Note: the PDK is modified. The flow below ran on ASAP7 with modified .lib files, in which the cells' delays, pin capacitances and power were randomly rescaled. The results are therefore not those of the original ASAP7. The other PDK files (.lef, .gds, wire RC) are unchanged.

### src/rtl/sipo_pkg.sv
// Shared types and constants for the serial-in/parallel-out receive path.
package sipo_pkg;

  localparam int WIDTH_DEFAULT = 4;

  typedef enum logic {
    IDLE  = 1'b0,
    SHIFT = 1'b1
  } state_e;

  // Bit counter width for a frame of `width` bits (at least 1 bit wide).
  function automatic int cnt_w(input int width);
    return (width > 1) ? $clog2(width) : 1;
  endfunction

endpackage

### src/rtl/sipo_rx_ctrl_if.sv
// Parallel-word valid/ready channel from the frame controller to its consumer.
interface sipo_rx_ctrl_if #(
  parameter int WIDTH = sipo_pkg::WIDTH_DEFAULT
);
  logic [WIDTH-1:0] out_data;
  logic [WIDTH-1:0] out_data_n;
  logic             out_valid;
  logic             out_ready;

  modport master (
    output out_data,
    output out_data_n,
    output out_valid,
    input  out_ready
  );

  modport slave (
    input  out_data,
    input  out_data_n,
    input  out_valid,
    output out_ready
  );
endinterface

### src/rtl/sipo_shreg.sv
// MSB-in shift register; `shifted` previews the word including this cycle's bit.
module sipo_shreg #(
  parameter int WIDTH = sipo_pkg::WIDTH_DEFAULT
) (
  input  logic             clk,
  input  logic             rst,
  input  logic             shift_en,
  input  logic             d,
  output logic [WIDTH-1:0] shifted
);

  logic [WIDTH-1:0] q;

  assign shifted = {d, q[WIDTH-1:1]};

  // NOTE: sequential state is assigned with <= so every flop samples pre-edge values.
  always_ff @(posedge clk or negedge rst) begin
    if (!rst) begin
      q <= '0;
    end else if (shift_en) begin
      q <= shifted;
    end
  end

endmodule

### src/rtl/sipo_rx_ctrl.sv
// Frame controller: qualifies serial bits, frames them into WIDTH-bit words
// and hands each word downstream over valid/ready with overrun/abort flags.
module sipo_rx_ctrl
  import sipo_pkg::*;
#(
  parameter int WIDTH = WIDTH_DEFAULT
) (
  input  logic          clk,
  input  logic          rst,
  input  logic          d,
  input  logic          bit_valid,
  input  logic          start,
  input  logic          clr_err,
  output logic          busy,
  output logic          overrun,
  output logic          frame_err,
  sipo_rx_ctrl_if.master rx
);

  localparam int CNT_W = cnt_w(WIDTH);
  localparam logic [CNT_W-1:0] CNT_LAST = CNT_W'(WIDTH - 1);

  state_e           state, state_next;
  logic [CNT_W-1:0] cnt, cnt_next;
  logic             shift_en;
  logic             complete;
  logic             restart;
  logic [WIDTH-1:0] shifted;
  logic [WIDTH-1:0] data_q;
  logic             valid_q;
  logic             load;
  logic             drop;

  sipo_shreg #(.WIDTH(WIDTH)) u_shreg (
    .clk      (clk),
    .rst      (rst),
    .shift_en (shift_en),
    .d        (d),
    .shifted  (shifted)
  );

  always_ff @(posedge clk or negedge rst) begin
    if (!rst) begin
      state <= IDLE;
      cnt   <= '0;
    end else begin
      state <= state_next;
      cnt   <= cnt_next;
    end
  end

  // NOTE: every always_comb output gets a default first so no path infers a latch.
  always_comb begin
    state_next = state;
    cnt_next   = cnt;
    shift_en   = 1'b0;
    complete   = 1'b0;
    restart    = 1'b0;
    unique case (state)
      IDLE: begin
        if (bit_valid && start) begin
          shift_en   = 1'b1;
          cnt_next   = CNT_W'(1);
          state_next = SHIFT;
        end
      end
      SHIFT: begin
        if (bit_valid) begin
          shift_en = 1'b1;
          if (start) begin
            // A start always wins, even on the bit that would have completed the frame.
            restart  = 1'b1;
            cnt_next = CNT_W'(1);
          end else if (cnt == CNT_LAST) begin
            complete   = 1'b1;
            cnt_next   = '0;
            state_next = IDLE;
          end else begin
            cnt_next = cnt + CNT_W'(1);
          end
        end
      end
      default: state_next = IDLE;
    endcase
  end

  assign load = complete && (!valid_q || rx.out_ready);
  assign drop = complete && valid_q && !rx.out_ready;

  always_ff @(posedge clk or negedge rst) begin
    if (!rst) begin
      data_q    <= '0;
      valid_q   <= 1'b0;
      overrun   <= 1'b0;
      frame_err <= 1'b0;
    end else begin
      if (load) begin
        data_q  <= shifted;
        valid_q <= 1'b1;
      end else if (valid_q && rx.out_ready) begin
        valid_q <= 1'b0;
      end
      // New error events take priority over a same-cycle clear.
      overrun   <= drop    || (overrun   && !clr_err);
      frame_err <= restart || (frame_err && !clr_err);
    end
  end

  assign busy          = (state == SHIFT);
  assign rx.out_data   = data_q;
  assign rx.out_data_n = ~data_q;
  assign rx.out_valid  = valid_q;

endmodule
### src/flat_wrapper.sv
// flat-port wrapper written by rule: the top's interface ports become plain ports
module sipo_rx_ctrl_flat import sipo_pkg::*;
#(
  parameter int WIDTH = WIDTH_DEFAULT
)
  (clk, rst, d, bit_valid, start, clr_err, busy, overrun, frame_err, rx_out_data, rx_out_data_n, rx_out_valid, rx_out_ready);
  sipo_rx_ctrl_if #(.WIDTH(WIDTH)) rx_i ();
  input  logic clk;
  input  logic rst;
  input  logic d;
  input  logic bit_valid;
  input  logic start;
  input  logic clr_err;
  output logic busy;
  output logic overrun;
  output logic frame_err;
  output wire logic [$bits(rx_i.out_data)-1:0] rx_out_data;
  output wire logic [$bits(rx_i.out_data_n)-1:0] rx_out_data_n;
  output wire logic [$bits(rx_i.out_valid)-1:0] rx_out_valid;
  input wire logic [$bits(rx_i.out_ready)-1:0] rx_out_ready;
  assign rx_out_data = rx_i.out_data;
  assign rx_out_data_n = rx_i.out_data_n;
  assign rx_out_valid = rx_i.out_valid;
  assign rx_i.out_ready = rx_out_ready;
  sipo_rx_ctrl #(.WIDTH(WIDTH)) u_core (.clk(clk), .rst(rst), .d(d), .bit_valid(bit_valid), .start(start), .clr_err(clr_err), .busy(busy), .overrun(overrun), .frame_err(frame_err), .rx(rx_i));
endmodule
### config.mk
export PLATFORM = asap7
export DESIGN_NAME = sipo_rx_ctrl_flat
export DESIGN_NICKNAME = d
export VERILOG_FILES = /design/src/rtl/sipo_pkg.sv /design/src/rtl/sipo_rx_ctrl_if.sv /design/src/rtl/sipo_shreg.sv /design/src/rtl/sipo_rx_ctrl.sv /design/src/flat_wrapper.sv
export SDC_FILE = /design/constraint.sdc
export NUM_CORES = 1
export LEC_CHECK = 0
export ABC_AREA = 1
export BUFFER_PORTS_ARGS = -buffer_cell BUFx2_ASAP7_75t_R
export CAP_MARGIN = 20
export CORE_MARGIN = 3
export CORE_UTILIZATION = 47
export CORNER = TC
export DETAILED_ROUTE_END_ITERATION = 10
export PLACE_DENSITY = 0.75
export SYNTH_ARGS = -nofsm -noshare
export SYNTH_HDL_FRONTEND = slang
export SYNTH_SLANG_ARGS = --single-unit
export TC_NLDM_LIB_FILES = /design/modified/asap7sc7p5t_AO_RVT_TT_nldm_211120.lib /design/modified/asap7sc7p5t_INVBUF_RVT_TT_nldm_220122.lib /design/modified/asap7sc7p5t_OA_RVT_TT_nldm_211120.lib /design/modified/asap7sc7p5t_SIMPLE_RVT_TT_nldm_211120.lib /design/modified/asap7sc7p5t_SEQ_RVT_TT_nldm_220123.lib
### constraint.sdc
# times in ps, capacitances in fF
create_clock -name clk -period 200 [get_ports clk]
set_clock_uncertainty 15 [all_clocks]
set_input_delay 40 -clock clk [delete_from_list [all_inputs] [get_ports clk]]
set_output_delay 40 -clock clk [all_outputs]
set_load 10 [all_outputs]
### asap7_excerpts/config.mk
# From asap7/config.mk (excerpt)
# The design's config.mk overrides what is set with ?=.
export DONT_USE_CELLS          = *x1p*_ASAP7* *xp*_ASAP7*
export DONT_USE_CELLS          += SDF* ICG*
export IO_PLACER_H             ?= M4
export IO_PLACER_V             ?= M5
export MIN_ROUTING_LAYER       ?= M2
export MIN_CLK_ROUTING_LAYER   ?= M4
export MAX_ROUTING_LAYER       ?= M7
### asap7_excerpts/tech.lef
# From asap7/lef/asap7_tech_1x_201209.lef (excerpt)
LAYER M2
  TYPE ROUTING ;
  DIRECTION HORIZONTAL ;
  WIDTH 0.018 ;
  PITCH 0.045 0.036 ;
END M2
LAYER M3
  TYPE ROUTING ;
  DIRECTION VERTICAL ;
  PITCH 0.036 ;
  WIDTH 0.018 ;
END M3
LAYER M4
  TYPE ROUTING ;
  DIRECTION HORIZONTAL ;
  PITCH 0.048 ;
  WIDTH 0.024 ;
END M4
LAYER M5
  TYPE ROUTING ;
  DIRECTION VERTICAL ;
  PITCH 0.048 ;
  WIDTH 0.024 ;
END M5
LAYER M6
  TYPE ROUTING ;
  DIRECTION HORIZONTAL ;
  PITCH 0.064 ;
  WIDTH 0.032 ;
END M6
LAYER M7
  TYPE ROUTING ;
  DIRECTION VERTICAL ;
  PITCH 0.064 ;
  WIDTH 0.032 ;
  TYPE ROUTING ;
  DIRECTION VERTICAL ;
END M7
# From asap7/lef/asap7sc7p5t_28_R_1x_220121a.lef (excerpt)
SITE asap7sc7p5t
  CLASS CORE ;
  SIZE 0.054 BY 0.270 ;
END asap7sc7p5t
### asap7_excerpts/setRC.tcl
# From asap7/setRC.tcl (excerpt)
# Resistance in kohm and capacitance in fF, per um of wire. Final timing uses extracted values instead.
set_layer_rc -layer M2 -resistance 4.62311E-02 -capacitance 1.84542E-01
set_layer_rc -layer M3 -resistance 3.63251E-02 -capacitance 1.53955E-01
set_layer_rc -layer M4 -resistance 2.03083E-02 -capacitance 1.89434E-01
set_layer_rc -layer M5 -resistance 1.93005E-02 -capacitance 1.71593E-01
set_layer_rc -layer M6 -resistance 1.18619E-02 -capacitance 1.76146E-01
set_layer_rc -layer M7 -resistance 1.25311E-02 -capacitance 1.47030E-01
set_wire_rc -signal -resistance 3.23151E-02 -capacitance 1.73323E-01
set_wire_rc -clock -resistance 5.13971E-02 -capacitance 1.44549E-01
### asap7_excerpts/modified/cells.lib
/* Modified .lib (not the original ASAP7 values) */
/* An excerpt, not the whole library; the values are the modified ones that the flow read. Cells:
   for some kinds of gate, the type with the most total area after synthesis of the first run. It
   also covers part of the worst setup path after synthesis of the first run. Delay tables are given
   for some arcs of that path, cut to the rows and columns near its slews and loads. Of an arc's
   conditions, only those that set its delay on the path are kept. The other tables are samples, cut
   to their first index points. Units and nominal conditions, the same in each file, are given once.
   Everything else is left out. */
/* /design/modified/asap7sc7p5t_INVBUF_RVT_TT_nldm_220122.lib (modified) */
library (asap7sc7p5t_INVBUF_RVT_TT_nldm_211120) {
  delay_model : table_lookup;
  capacitive_load_unit (1,ff);
  leakage_power_unit : "1pW";
  time_unit : "1ps";
  voltage_unit : "1V";
  nom_voltage : 0.7;
  lu_table_template (delay_template_7x7_x1) {
    variable_1 : input_net_transition;
    variable_2 : total_output_net_capacitance;
  }
  cell (BUFx6f_ASAP7_75t_R) {
    area : 0.1458;
    leakage_power () {
      value : 548.424;
    }
    pin (Y) {
      direction : output;
      function : "A";
      max_capacitance : 184.32;
      timing () {
        related_pin : "A";
        timing_sense : positive_unate;
        timing_type : combinational;
        cell_rise (delay_template_7x7_x1) {
          index_1 ("5, 10, 20");
          index_2 ("2.88, 5.76, 11.52");
          values ( \
            "14.2482, 16.5971, 20.722", \
            "15.9273, 18.2713, 22.4021", \
            "19.1337, 21.4682, 25.5819" \
          );
        }
      }
    }
    pin (A) {
      direction : input;
      capacitance : 1.15476;
    }
  }
  cell (INVx1_ASAP7_75t_R) {
    area : 0.04374;
    leakage_power () {
      value : 36.8343;
    }
    pin (Y) {
      direction : output;
      function : "!A";
      max_capacitance : 46.08;
      timing () {
        related_pin : "A";
        timing_sense : negative_unate;
        timing_type : combinational;
        cell_rise (delay_template_7x7_x1) {
          index_1 ("80, 160");
          index_2 ("5.76, 11.52, 23.04");
          values ( \
            "55.9492, 80.2918, 126.721", \
            "77.0139, 109.283, 158.627" \
          );
        }
      }
    }
    pin (A) {
      direction : input;
      capacitance : 0.489743;
    }
  }
}
/* /design/modified/asap7sc7p5t_OA_RVT_TT_nldm_211120.lib (modified) */
library (asap7sc7p5t_OA_RVT_TT_nldm_211120) {
  lu_table_template (delay_template_7x7_x1) {
    variable_1 : input_net_transition;
    variable_2 : total_output_net_capacitance;
  }
  power_lut_template (power_template_7x7_x1) {
    variable_1 : input_transition_time;
    variable_2 : total_output_net_capacitance;
  }
  cell (OAI21x1_ASAP7_75t_R) {
    area : 0.11664;
    leakage_power () {
      value : 99.4604;
    }
    pin (Y) {
      direction : output;
      function : "(!A1 * !A2) + (!B)";
      max_capacitance : 46.08;
      timing () {
        related_pin : "B";
        timing_sense : negative_unate;
        timing_type : combinational;
        when : "(!A1 * A2)";
        cell_rise (delay_template_7x7_x1) {
          index_1 ("10, 20, 40");
          index_2 ("0.72, 1.44");
          values ( \
            "7.07035, 8.57959", \
            "9.35617, 11.4171", \
            "12.4459, 15.3821" \
          );
        }
        cell_fall (delay_template_7x7_x1) {
          index_1 ("80, 160");
          index_2 ("0.72, 1.44");
          values ( \
            "19.2077, 23.5664", \
            "24.898, 30.6661" \
          );
        }
      }
      internal_power () {
        related_pin : "B";
        when : "(!A1 * A2)";
        rise_power (power_template_7x7_x1) {
          index_1 ("5, 10");
          index_2 ("0.72, 1.44");
          values ( \
            "0.323015, 0.326485", \
            "0.313606, 0.31989" \
          );
        }
      }
    }
    pin (A1) {
      direction : input;
      capacitance : 0.934416;
    }
    pin (A2) {
      direction : input;
      capacitance : 0.800097;
    }
    pin (B) {
      direction : input;
      capacitance : 1.05058;
    }
  }
}
/* /design/modified/asap7sc7p5t_SIMPLE_RVT_TT_nldm_211120.lib (modified) */
library (asap7sc7p5t_SIMPLE_RVT_TT_nldm_211120) {
  lu_table_template (delay_template_7x7_x1) {
    variable_1 : input_net_transition;
    variable_2 : total_output_net_capacitance;
  }
  power_lut_template (power_template_7x7_x1) {
    variable_1 : input_transition_time;
    variable_2 : total_output_net_capacitance;
  }
  cell (AND2x2_ASAP7_75t_R) {
    area : 0.08748;
    leakage_power () {
      value : 148.288;
    }
    pin (Y) {
      direction : output;
      function : "(A * B)";
      max_capacitance : 92.16;
      timing () {
        related_pin : "A";
        timing_sense : positive_unate;
        timing_type : combinational;
        cell_rise (delay_template_7x7_x1) {
          index_1 ("5, 10, 20");
          index_2 ("1.44, 2.88, 5.76");
          values ( \
            "19.2292, 22.775, 28.9356", \
            "20.4278, 23.963, 30.1472", \
            "22.7123, 26.2414, 32.4099" \
          );
        }
      }
    }
    pin (A) {
      direction : input;
      capacitance : 0.352828;
    }
    pin (B) {
      direction : input;
      capacitance : 0.384215;
    }
  }
  cell (NAND2x1_ASAP7_75t_R) {
    area : 0.08748;
    leakage_power () {
      value : 82.112;
    }
    pin (Y) {
      direction : output;
      function : "(!A) + (!B)";
      max_capacitance : 46.08;
      timing () {
        related_pin : "A";
        timing_sense : negative_unate;
        timing_type : combinational;
        cell_rise (delay_template_7x7_x1) {
          index_1 ("5, 10, 20");
          index_2 ("0.72, 1.44, 2.88");
          values ( \
            "12.245, 15.7427, 22.5649", \
            "14.2691, 17.8817, 24.6811", \
            "18.5858, 22.1303, 29.014" \
          );
        }
      }
      internal_power () {
        related_pin : "B";
        rise_power (power_template_7x7_x1) {
          index_1 ("5, 10, 20");
          index_2 ("0.72, 1.44");
          values ( \
            "0.275331, 0.286283", \
            "0.264499, 0.27308", \
            "0.253784, 0.260313" \
          );
        }
      }
    }
    pin (A) {
      direction : input;
      capacitance : 0.663423;
    }
    pin (B) {
      direction : input;
      capacitance : 0.663522;
    }
  }
  cell (NOR2x2_ASAP7_75t_R) {
    area : 0.1458;
    leakage_power () {
      value : 165.767;
    }
    pin (Y) {
      direction : output;
      function : "(!A * !B)";
      max_capacitance : 92.16;
      timing () {
        related_pin : "A";
        timing_sense : negative_unate;
        timing_type : combinational;
        cell_rise (delay_template_7x7_x1) {
          index_1 ("5, 10, 20");
          index_2 ("1.44, 2.88, 5.76");
          values ( \
            "11.9694, 15.6404, 22.863", \
            "13.8835, 17.5783, 24.837", \
            "16.9028, 21.0297, 28.3432" \
          );
        }
      }
    }
    pin (A) {
      direction : input;
      capacitance : 1.91148;
    }
    pin (B) {
      direction : input;
      capacitance : 2.03032;
    }
  }
  cell (OR2x2_ASAP7_75t_R) {
    area : 0.08748;
    leakage_power () {
      value : 190.736;
    }
    pin (Y) {
      direction : output;
      function : "(A) + (B)";
      max_capacitance : 92.16;
      timing () {
        related_pin : "A";
        timing_sense : positive_unate;
        timing_type : combinational;
        cell_rise (delay_template_7x7_x1) {
          index_1 ("5, 10");
          index_2 ("1.44, 2.88");
          values ( \
            "17.7556, 20.9932", \
            "19.4486, 22.7015" \
          );
        }
      }
    }
    pin (A) {
      direction : input;
      capacitance : 0.364836;
    }
    pin (B) {
      direction : input;
      capacitance : 0.37495;
    }
  }
  cell (TIEHIx1_ASAP7_75t_R) {
    area : 0.04374;
    leakage_power () {
      value : 0.63132;
    }
    pin (H) {
      direction : output;
      function : "1";
    }
  }
}
/* /design/modified/asap7sc7p5t_SEQ_RVT_TT_nldm_220123.lib (modified) */
library (asap7sc7p5t_SEQ_RVT_TT_nldm_220123) {
  lu_table_template (delay_template_7x7) {
    variable_1 : input_net_transition;
    variable_2 : total_output_net_capacitance;
  }
  power_lut_template (passive_power_template_7x1) {
    variable_1 : input_transition_time;
  }
  cell (DFFASRHQNx1_ASAP7_75t_R) {
    area : 0.37908;
    leakage_power () {
      value : 210.645;
    }
    pin (QN) {
      direction : output;
      function : "IQN";
      max_capacitance : 46.08;
      timing () {
        related_pin : "CLK";
        timing_sense : non_unate;
        timing_type : rising_edge;
        cell_fall (delay_template_7x7) {
          index_1 ("5, 10");
          index_2 ("5.76, 11.52");
          values ( \
            "100.807, 127.825", \
            "102.968, 129.993" \
          );
        }
      }
    }
    pin (CLK) {
      direction : input;
      capacitance : 0.347174;
      internal_power () {
        when : "(!D * !RESETN * !SETN * !QN)";
        rise_power (passive_power_template_7x1) {
          index_1 ("5, 10, 20");
          values ( \
            "0.464604, 0.459548, 0.451057" \
          );
        }
      }
    }
    pin (D) {
      direction : input;
      capacitance : 0.421259;
    }
    pin (RESETN) {
      direction : input;
      capacitance : 0.554842;
    }
    pin (SETN) {
      direction : input;
      capacitance : 0.809588;
    }
    ff (IQN,IQNN) {
      clear : "!SETN";
      clocked_on : "CLK";
      next_state : "!D";
      preset : "!RESETN";
    }
  }
}
Results with the modified .lib:
**Use of the excerpt's cells after synthesis of the first run**

Instances and area:

| cell type | number | area of all instances (um2) |
|---|---|---|
| DFFASRHQNx1 | 13 | 4.928 |
| OAI21x1 | 13 | 1.516 |
| NAND2x1 | 7 | 0.612 |
| INVx1 | 13 | 0.569 |
| BUFx6f | 2 | 0.292 |
| NOR2x2 | 2 | 0.292 |
| AND2x2 | 1 | 0.087 |
| OR2x2 | 1 | 0.087 |
| TIEHIx1 | 1 | 0.044 |
| types not in the excerpt (7) | 10 | 1.341 |
| all cells | 63 | 9.769 |

**Worst setup path after synthesis of the first run, arc by arc**

No wires, ideal clock.

- Path kind: register to register
- Launch clock arrival: 0.0 ps

Arcs:

| cell type | timing arc | edges | input transition (ps) | fanout | output load (fF) | arc delay (ps) |
|---|---|---|---|---|---|---|
| DFFASRHQNx1 | CLK->QN | rise->fall | 0.0 | 2 | 10.49 | 120.8 |
| INVx1 | A->Y | fall->rise | 106.9 | 2 | 11.05 | 87.8 |
| OAI21x1 | B->Y | rise->fall | 116.9 | 1 | 1.05 | 24.1 |
| OAI21x1 | B->Y | fall->rise | 28.2 | 1 | 0.42 | 9.6 |

- Arrival: 242.4 ps
- Data required time: 150.4 ps
- Slack: -92.1 ps

Results with the modified .lib:
==> out/metrics.cfg, run 1 <==
[run_status]
status=finished with violations
failed_checks=negative setup slack

[floorplanning]
start_util_pct=53.82
die_h_um=10.56
rows=15
die_w_um=10.56
die_area_um2=111.5
io_pins=19
core_um2=18.15

[route]
vias=777
drc=0
ant_nets=0
first_iter_violations=14
drt_wl_total_um=273
via_per_inst=5.112
wire_per_inst_um=1.796
dr.pass1.iters=2

[grt]
grt_overflow=0
grt_util_m4_pct=1.515
grt_pass1_vias=791
grt_pass1_wl_um=401
grt_usage_pct=2.905
grt_busiest_layer=M3
grt_max_degree=14
use_m3_pct=6.335
use_m2_pct=5.149

[synth]
syn-mean-instance-area_um2=0.1551
synth_cells=63
yosysWarnings=1
synth_cell_type_count=16
synth-seq-area-share_pct=50.45
syn_area_um2=9.769
ys_ff_latch=13

[setup_path]
critPathLaunchType=register
crit_slowest_cell=DFFASRHQNx1
critical_path_class=register to primary output
path_cells=INVx3 -> BUFx6f
path_buf_inv=2
slowest_delay_ps=93
arrival_ps=175
cp-end-kind=primary output
critPathMaxFanout=2
cp_num_cells=2
cpLargestDelayFamily=flip-flops
r2r_cells=5
cp.required_ps=145

[layout]
stdcell_count=152
fin_area_um2=16.04
insertedDiodeCount=0
final_util_pct=88.35
layout_common_cells=BUFx3, BUFx6f
nets=130
layout_commonest_cell=BUFx3
syn_to_final_growth_pct=64.17
drive_above_1_share_pct=52.46

[timing]
rsz0062_at_grt=true
setup_viol=24
slew_viol_final=0
hold_viol=0
post-route-min-period_ps=229.9
holdWs_ps=2.372
layout_setup_ws_ps=-29.88
fin_crit_sh_pct=114.9
tightest_slew_ps=55.24
max_slew_margin_pct=82.74
timing.fmax_mhz=4350

[cts]
tritoncts=done
cts_buffer_depth=2
root_buffer=BUFx2
h-tree-depth=1
cts_sinks=13
clkLatencyLatePin_ps=38
cts-buffers-inserted=3
path_clk_slew_ps=21

[placement]
place_congestion=0.4788
placed_cells=129
placedInstanceArea_um2=13.06
post-place-ws_ps=-20.64
port_buffers=18
dp_hpwl_um=171.6

[power]
power_per_cell_area_mw_per_mm2=39240
power.leakage_uw=0.01421
irDropWorstVdd_v=0.01703

[flow_run]
drv_cap=0

[hold_path]
hold_path.class=primary input to async pin

area by class of cell:
cell class / instances / area, um2
Tie cell: 13 / 0.5686
Tap cell: 30 / 0.8748
Clock inverter: 1 / 0.04374
Sequential cell: 13 / 4.928
Clock buffer: 3 / 0.2187
Inverter: 14 / 0.7436
Timing Repair Buffer: 45 / 4.607
Multi-Input combinational cell: 33 / 4.053
Fill cell: 68 / 2.114
power breakdown:
group          switching (uW)  internal [uW]  leakage [uW]  total (uW)
sequential               29.8            196       0.00163         226
clock                    21.3           16.2      0.000293        37.5
combinational             196            170        0.0123         366
repair_timing:
item | in CTS | in global routing
pin swaps | 1 | 7
gates resized for setup | 32 | 3
setup buffers | 11 | 5
endpoints found under the hold margin | 16 | 0
endpoints found under the setup margin | 22 | 24
hold buffers | 4 | 0
cell usage after synthesis, drive strengths merged:
cell type / count / area share [%]
INV: 14 / 6.4
DFFASRHQN: 13 / 50
OAI21: 13 / 16
NAND2: 8 / 7.8
OA21: 3 / 3.1
BUF: 2 / 3.0
NAND3: 2 / 4.6
NOR2: 2 / 3.0
OAI22: 2 / 3.0
AND2: 1 / 0.90
OR2: 1 / 0.90
OR3: 1 / 0.90
TIEHI: 1 / 0.45
worst reg2reg max path, stage by stage (launching register included):
cell	delay, ps
DFFASRHQNx1	83
BUFx6f	28
NOR2x2	19
NAND3x2	22
BUFx3	26
NAND2x2	12
path summary, 6_finish.rpt:
kind                                            start               endpoint  slack, ps
worst min-delay path                              rst            u_core.busy          2
worst max register to register            u_core.busy    u_core.rx.out_valid        -25
max in group asynchronous                         rst  u_core.rx.out_data[1]        147
worst min register to register    u_core.u_shreg.q[1]  u_core.rx.out_data[0]         52
min in group clk                              clr_err         u_core.overrun          7
worst max-delay path            u_core.rx.out_data[0]         rx_out_data[0]        -30
state kept, by name (all words and copies together) (netlist names):
register	flops
u_core.busy	1
u_core.cnt	2
u_core.frame_err	1
u_core.overrun	1
u_core.rx.out_data	4
u_core.rx.out_valid	1
u_core.u_shreg.q	3
cell families after synthesis:
kind of cell	Yosys count	share of synthesized area, %
compound gates	18	21.64
buf+inv	16	9.403
flops	13	50.45
other cells	1	0.4478
simple gates	15	18.06
stage by stage:
step                      TNS [ps]  total power (uW)
after floorplan             -350.8             434.8
after global placement      -110.7             485.9
after detailed placement    -136.2             488.9
after CTS                   -386.8             603.5
after global routing        -549.6             646.0
final                       -440.1             629.3
layer usage:
| layer | vias up | wire length, um |
|---|---|---|
| M1 | 298 | - |
| M2 | 417 | 90 |
| M3 | 48 | 144 |
| M4 | 14 | 26 |
| M5 | 0 | 12 |
| M6 | 0 | 0 |
| M7 | - | 0 |
Power figures use the tool's default switching activity.
==> run 2, diff against run 1 <==
--- a/config.mk
+++ b/config.mk
@@ -9,10 +9,10 @@
 export BUFFER_PORTS_ARGS = -buffer_cell BUFx2_ASAP7_75t_R
 export CAP_MARGIN = 20
 export CORE_MARGIN = 3
-export CORE_UTILIZATION = 47
+export CORE_UTILIZATION = 52
 export CORNER = TC
 export DETAILED_ROUTE_END_ITERATION = 10
-export PLACE_DENSITY = 0.75
+export PLACE_DENSITY = 0.79
 export SYNTH_ARGS = -nofsm -noshare
 export SYNTH_HDL_FRONTEND = slang
 export SYNTH_SLANG_ARGS = --single-unit
==> constraint.sdc (replaced) <==
# times in ps, capacitances in fF
create_clock -name clk -period 260 [get_ports clk]
set_clock_uncertainty 15 [all_clocks]
set_input_delay 52 -clock clk [delete_from_list [all_inputs] [get_ports clk]]
set_output_delay 52 -clock clk [all_outputs]
set_load 10 [all_outputs]
Results with the modified .lib:
==> out/metrics.cfg, run 2 (synthesized netlist as in run 1, its figures left out) <==
[setup_path]
cp.required_ps=193  ; was 145 ps
r2r_start=u_core.busy  ; unchanged
critPathLaunchType=register  ; unchanged
path_cells=INVx3 -> BUFx2  ; was INVx3 -> BUFx6f
reg2reg_slack_ps=28  ; was -25 ps
path_buf_inv=2  ; unchanged
cp-end-kind=primary output  ; unchanged
crit_slowest_cell=DFFASRHQNx1  ; unchanged
arrival_ps=177  ; was 175 ps
slowest_delay_ps=85  ; was 93 ps
critPathLaunch=u_core.rx.out_data[0]  ; unchanged
r2r_end=u_core.u_shreg.q[3]  ; was u_core.rx.out_valid
cpLargestDelayFamily=flip-flops  ; unchanged
critical_path_class=register to primary output  ; unchanged
critPathMaxFanout=2  ; unchanged
r2r_cells=5  ; unchanged

[grt]
grt_max_degree=12  ; was 14
grt_util_m4_pct=1.146  ; was 1.515%
use_m3_pct=4.425  ; was 6.335%
grt_busiest_layer=M3  ; unchanged
grt_pass1_wl_um=314  ; was 401 um
grt_usage_pct=2.315  ; was 2.905%
grt_pass1_vias=627  ; was 791
use_m2_pct=4.265  ; was 5.149%
grt_overflow=0  ; unchanged

[layout]
syn_to_final_growth_pct=33.28  ; was 64.17%
multiInputGateArea_um2=3.878  ; was 4.053 um2
regArea_um2=4.928  ; unchanged
layout_commonest_cell=BUFx2  ; was BUFx3
insertedDiodeCount=0  ; unchanged
final_util_pct=75.36  ; was 88.35%
layout_common_cells=BUFx2, OAI21x1, DFFASRHQNx1, TIEHIx1, INVx1  ; was BUFx3, BUFx6f
fillCellCount=98  ; was 68
largest_reg_flops=4  ; unchanged
nets=109  ; was 130
drive_above_1_share_pct=40.59  ; was 52.46%

[timing]
fin_setup_tns_ps=0  ; was -440.1 ps
layout_setup_ws_ps=15.81  ; was -29.88 ps
max_slew_margin_pct=80.80  ; was 82.74%
fin_crit_sh_pct=93.92
setup_viol=0  ; was 24
post-route-min-period_ps=244.2
rsz0062_at_grt=false  ; was true
timing.fmax_mhz=4095
tightest_slew_ps=61.45  ; was 55.24 ps
hold_viol=0  ; unchanged
holdWs_ps=2.112  ; was 2.372 ps
slew_viol_final=0  ; unchanged

[power]
irDropWorstVdd_v=0.01061  ; was 0.01703 V
power_per_cell_area_mw_per_mm2=30010  ; was 39240 mW/mm2
p_sw_uw=167.2  ; was 247.3 uW
clkPwrFrac_pct=7.3  ; was 6.0%
switching_share_pct=42.80  ; was 39.30%
power_frac_seq_pct=43.5  ; was 35.9%
power.leakage_uw=0.007394  ; was 0.01421 uW
combPwrFrac_pct=49.2  ; was 58.2%
intPower_uw=223.5  ; was 382.0 uW

[hold_path]
hp-start=clr_err
min_to=u_core.frame_err
hold_path.class=primary input to register  ; was primary input to async pin
whs_path_depth=2

[floorplanning]
die_w_um=10.33  ; was 10.56 um
rows=15  ; unchanged
io_pins=19  ; unchanged
start_util_pct=56.54  ; was 53.82%
core_um2=17.28  ; was 18.15 um2
die_area_um2=106.8  ; was 111.5 um2
die_h_um=10.33  ; was 10.56 um

[route]
vias=670  ; was 777
wire_per_inst_um=1.557  ; was 1.796 um
dr.pass1.iters=2  ; unchanged
via_per_inst=5.115  ; was 5.112
first_iter_violations=11  ; was 14
ant_nets=0  ; unchanged
drt_wl_total_um=204  ; was 273 um
drc=0  ; unchanged

[placement]
port_buffers=18  ; unchanged
dp_hpwl_um=173.3  ; was 171.6 um
post-place-ws_ps=25.44  ; was -20.64 ps
place_congestion=0.4627  ; was 0.4788

[run_status]
status=finished clean  ; was finished with violations

[cts]
cts_sinks=13  ; unchanged
cts-buffers-inserted=3  ; unchanged
cts_buffer_depth=2  ; unchanged
path_clk_slew_ps=20  ; was 21 ps
h-tree-depth=1  ; unchanged
clkLatencyLatePin_ps=38  ; about the same
tritoncts=done  ; unchanged
root_buffer=BUFx2  ; unchanged
post_cts_resized=0  ; was 32

[flow_run]
drv_cap=0  ; unchanged

-- run 2: how the worst max path moves through the flow --
| stage | to | slack (ps) | cells past startpoint |
|---|---|---|---|
| 2_1_floorplan | u_core.rx.out_data[2] | -4 | 3 |
| 3_3_place_gp | u_core.cnt[1] | 27 | 5 |
| 3_5_place_dp | u_core.cnt[1] | 25 | 5 |
| 4_1_cts | rx_out_data[0] | 14 | 2 |
| 5_1_grt | rx_out_data[2] | 11 | 2 |
| 6_report | rx_out_data[0] | 16 | 2 |
-- run 2: final cells by class --
cell class                 count  area share [%]
sequential                    13           37.85
tap                           30           6.719
inverter                      14           5.487
multi-input combinational     33           29.79
clock inverter                 1          0.3359
timing repair buffer          24           13.77
clock buffer                   3           1.680
tie                           13           4.367
-- run 2: metal layers --
layer	routed length [um]	share of wire (%)
M3	98	48
M7	0	0
M2	73	36
M6	0	0
M5	18	8.8
M4	14	6.9
-- run 2: stage by stage --
| step | cell area, um2 | power, uW | std cells |
|---|---|---|---|
| 6_report | 13.02 | 390.7 | 131 |
| 5_1_grt | 13.02 | 401.8 | 131 |
| 4_1_cts | 13.02 | 393.5 | 131 |
| 3_5_place_dp | 12.45 | 363.8 | 123 |
| 3_3_place_gp | 12.45 | 360.9 | 123 |
| 2_1_floorplan | 10.38 | 330.2 | 75 |
-- run 2: power by group through the flow --
stage	Sequential (uW)	Clock (uW)	Combinational [uW]
after floorplan	203	0	127
after global placement	174	0	187
after detailed placement	176	0	188
after CTS	170	28.4	195
after global routing	171	30.4	200
final	170	28.5	192
-- run 2: repair_timing --
action | in CTS | in global routing
setup buffers | 1 | 0
endpoints found under the setup margin | 1 | 0
hold buffers | 3 | 0
endpoints found under the hold margin | 13 | 0
==> run 3, diff against run 2 <==
--- a/config.mk
+++ b/config.mk
@@ -9,10 +9,9 @@
 export BUFFER_PORTS_ARGS = -buffer_cell BUFx2_ASAP7_75t_R
 export CAP_MARGIN = 20
 export CORE_MARGIN = 3
-export CORE_UTILIZATION = 52
+export CORE_UTILIZATION = 25
 export CORNER = TC
 export DETAILED_ROUTE_END_ITERATION = 10
-export PLACE_DENSITY = 0.79
 export SYNTH_ARGS = -nofsm -noshare
 export SYNTH_HDL_FRONTEND = slang
 export SYNTH_SLANG_ARGS = --single-unit
Results with the modified .lib:
==> out/metrics.cfg, run 3 (synthesized netlist as in run 1, its figures left out) <==
[cts]
tritoncts=done  ; unchanged
path_clk_slew_ps=20  ; about the same
clkLatencyLatePin_ps=38  ; about the same
root_buffer=BUFx2  ; unchanged
h-tree-depth=1  ; unchanged
post_cts_resized=0  ; unchanged
cts-buffers-inserted=3  ; unchanged
cts_buffer_depth=2  ; unchanged
cts_sinks=13  ; unchanged

[timing]
tightest_slew_ps=58.23  ; was 61.45 ps
fin_crit_sh_pct=94.33  ; was 93.92%
max_slew_margin_pct=81.80  ; was 80.80%
post-route-min-period_ps=245.3  ; was 244.2 ps
fin_setup_tns_ps=0  ; unchanged
hold_viol=0  ; unchanged
setup_viol=0  ; unchanged
slew_viol_final=0  ; unchanged
rsz0062_at_grt=false  ; unchanged
layout_setup_ws_ps=14.74  ; was 15.81 ps
timing.fmax_mhz=4077  ; was 4095 MHz

[power]
power.total_uw=389.1  ; was 390.7 uW
power.leakage_uw=0.007485  ; was 0.007394 uW
irDropWorstVdd_v=0.004540  ; was 0.01061 V
power_per_cell_area_mw_per_mm2=28820  ; was 30010 mW/mm2

[setup_path]
critPathMaxFanout=2  ; unchanged
critical_path_class=register to primary output  ; unchanged
cp.required_ps=193  ; about the same
arrival_ps=178  ; was 177 ps
critPathLaunchType=register  ; unchanged
cp-end-kind=primary output  ; unchanged

[layout]
insertedDiodeCount=0  ; unchanged
layout_commonest_cell=BUFx2  ; unchanged
layout_common_cells=BUFx2, OAI21x1, DFFASRHQNx1, TIEHIx1, INVx1  ; unchanged
fillCellCount=183  ; was 98
nets=110  ; was 109
final_util_pct=36.60  ; was 75.36%
drive_above_1_share_pct=41.18  ; was 40.59%
largest_reg_flops=4  ; unchanged
fin_area_um2=13.50  ; was 13.02 um2
syn_to_final_growth_pct=38.20  ; was 33.28%

[flow_run]
drv_cap=0  ; unchanged

[run_status]
status=finished clean  ; unchanged

[grt]
grt_pass1_vias=615  ; was 627
grt_overflow=0  ; unchanged
grt_pass1_wl_um=324  ; was 314 um
grt_max_degree=9  ; was 12
grt_usage_pct=1.791  ; was 2.315%

[placement]
placedInstanceArea_um2=12.86  ; was 12.45 um2
port_buffers=18  ; unchanged
dp_hpwl_um=166  ; was 173.3 um
place_congestion=0.4926  ; was 0.4627
post-place-ws_ps=30.34  ; was 25.44 ps

[route]
ant_nets=0  ; unchanged
vias=624  ; was 670
drt_wl_total_um=201  ; was 204 um
first_iter_violations=2  ; was 11
dr.pass1.iters=3  ; was 2
drc=0  ; unchanged
via_per_inst=4.274  ; was 5.115
wire_per_inst_um=1.377  ; was 1.557 um

[floorplanning]
die_h_um=12.25  ; was 10.33 um
die_area_um2=150.1  ; was 106.8 um2
io_pins=19  ; unchanged
core_um2=36.89  ; was 17.28 um2
die_w_um=12.25  ; was 10.33 um
start_util_pct=26.48  ; was 56.54%
rows=22  ; was 15

[hold_path]
hold_path.class=primary input to register  ; unchanged

[run 3: cell types whose count changed in the layout (fill, tap and decap cells not counted)]
cell	previous run	this run
BUFx2	24	25
[run 3: layer usage]
layer / wire length (um) / vias to the layer above / part of all wire (%) / track usage, %
M1: - / 258 / - / -
M2: 83 / 333 / 41 / 3.766
M3: 79 / 25 / 39 / 2.617
M4: 18 / 8 / 9.0 / 0.8236
M5: 19 / 0 / 9.5 / 1.784
M6: 0 / 0 / 0 / 0
M7: 0 / - / 0 / 0
[run 3: worst max-delay path, stage by stage (launching register included)]
cell	delay, ps
DFFASRHQNx1	86
INVx3	15
BUFx2	37
[run 3: per-stage QoR]
stage / hold WS [ps] / instances
finish: 11.01 / 146
floorplan: 10.55 / 75
CTS: 0.8615 / 144
detailed placement: 33.80 / 137
global placement: 33.44 / 137
global route: 10.64 / 146
[run 3: timing repair]
action	CTS	global route
setup buffers	0	1
hold buffers	3	1
endpoints found under the hold margin	13	1
endpoints found under the setup margin	0	1
[run 3: worst paths after layout]
kind	start	endpoint	slack (ps)	cells after the start
max in group asynchronous	rst	u_core.cnt[0]	171	4
setup / recovery	u_core.rx.out_data[0]	rx_out_data[0]	15	2
hold reg to reg	u_core.u_shreg.q[1]	u_core.rx.out_data[0]	48	1
hold / removal	d	u_core.rx.out_data[3]	11	3
setup reg to reg	u_core.busy	u_core.cnt[1]	29	6
min in group asynchronous	rst	u_core.rx.out_valid	12	3
[run 3: area by class of cell]
class | instances | area [um2] | share of cell area (%)
Clock buffer | 3 | 0.2187 | 1.620
Inverter | 14 | 0.7144 | 5.292
Tie cell | 13 | 0.5686 | 4.212
Multi-Input combinational cell | 33 | 3.878 | 28.73
Clock inverter | 1 | 0.04374 | 0.3240
Timing Repair Buffer | 25 | 1.866 | 13.82
Sequential cell | 13 | 4.928 | 36.50
Tap cell | 44 | 1.283 | 9.503
[run 3: power breakdown]
part | total [uW] | switching (uW) | leakage [uW] | internal, uW
clock | 28.7 | 16.2 | 0.000293 | 12.4
combinational | 192 | 131 | 0.00556 | 60.5
sequential | 169 | 17.9 | 0.00163 | 151
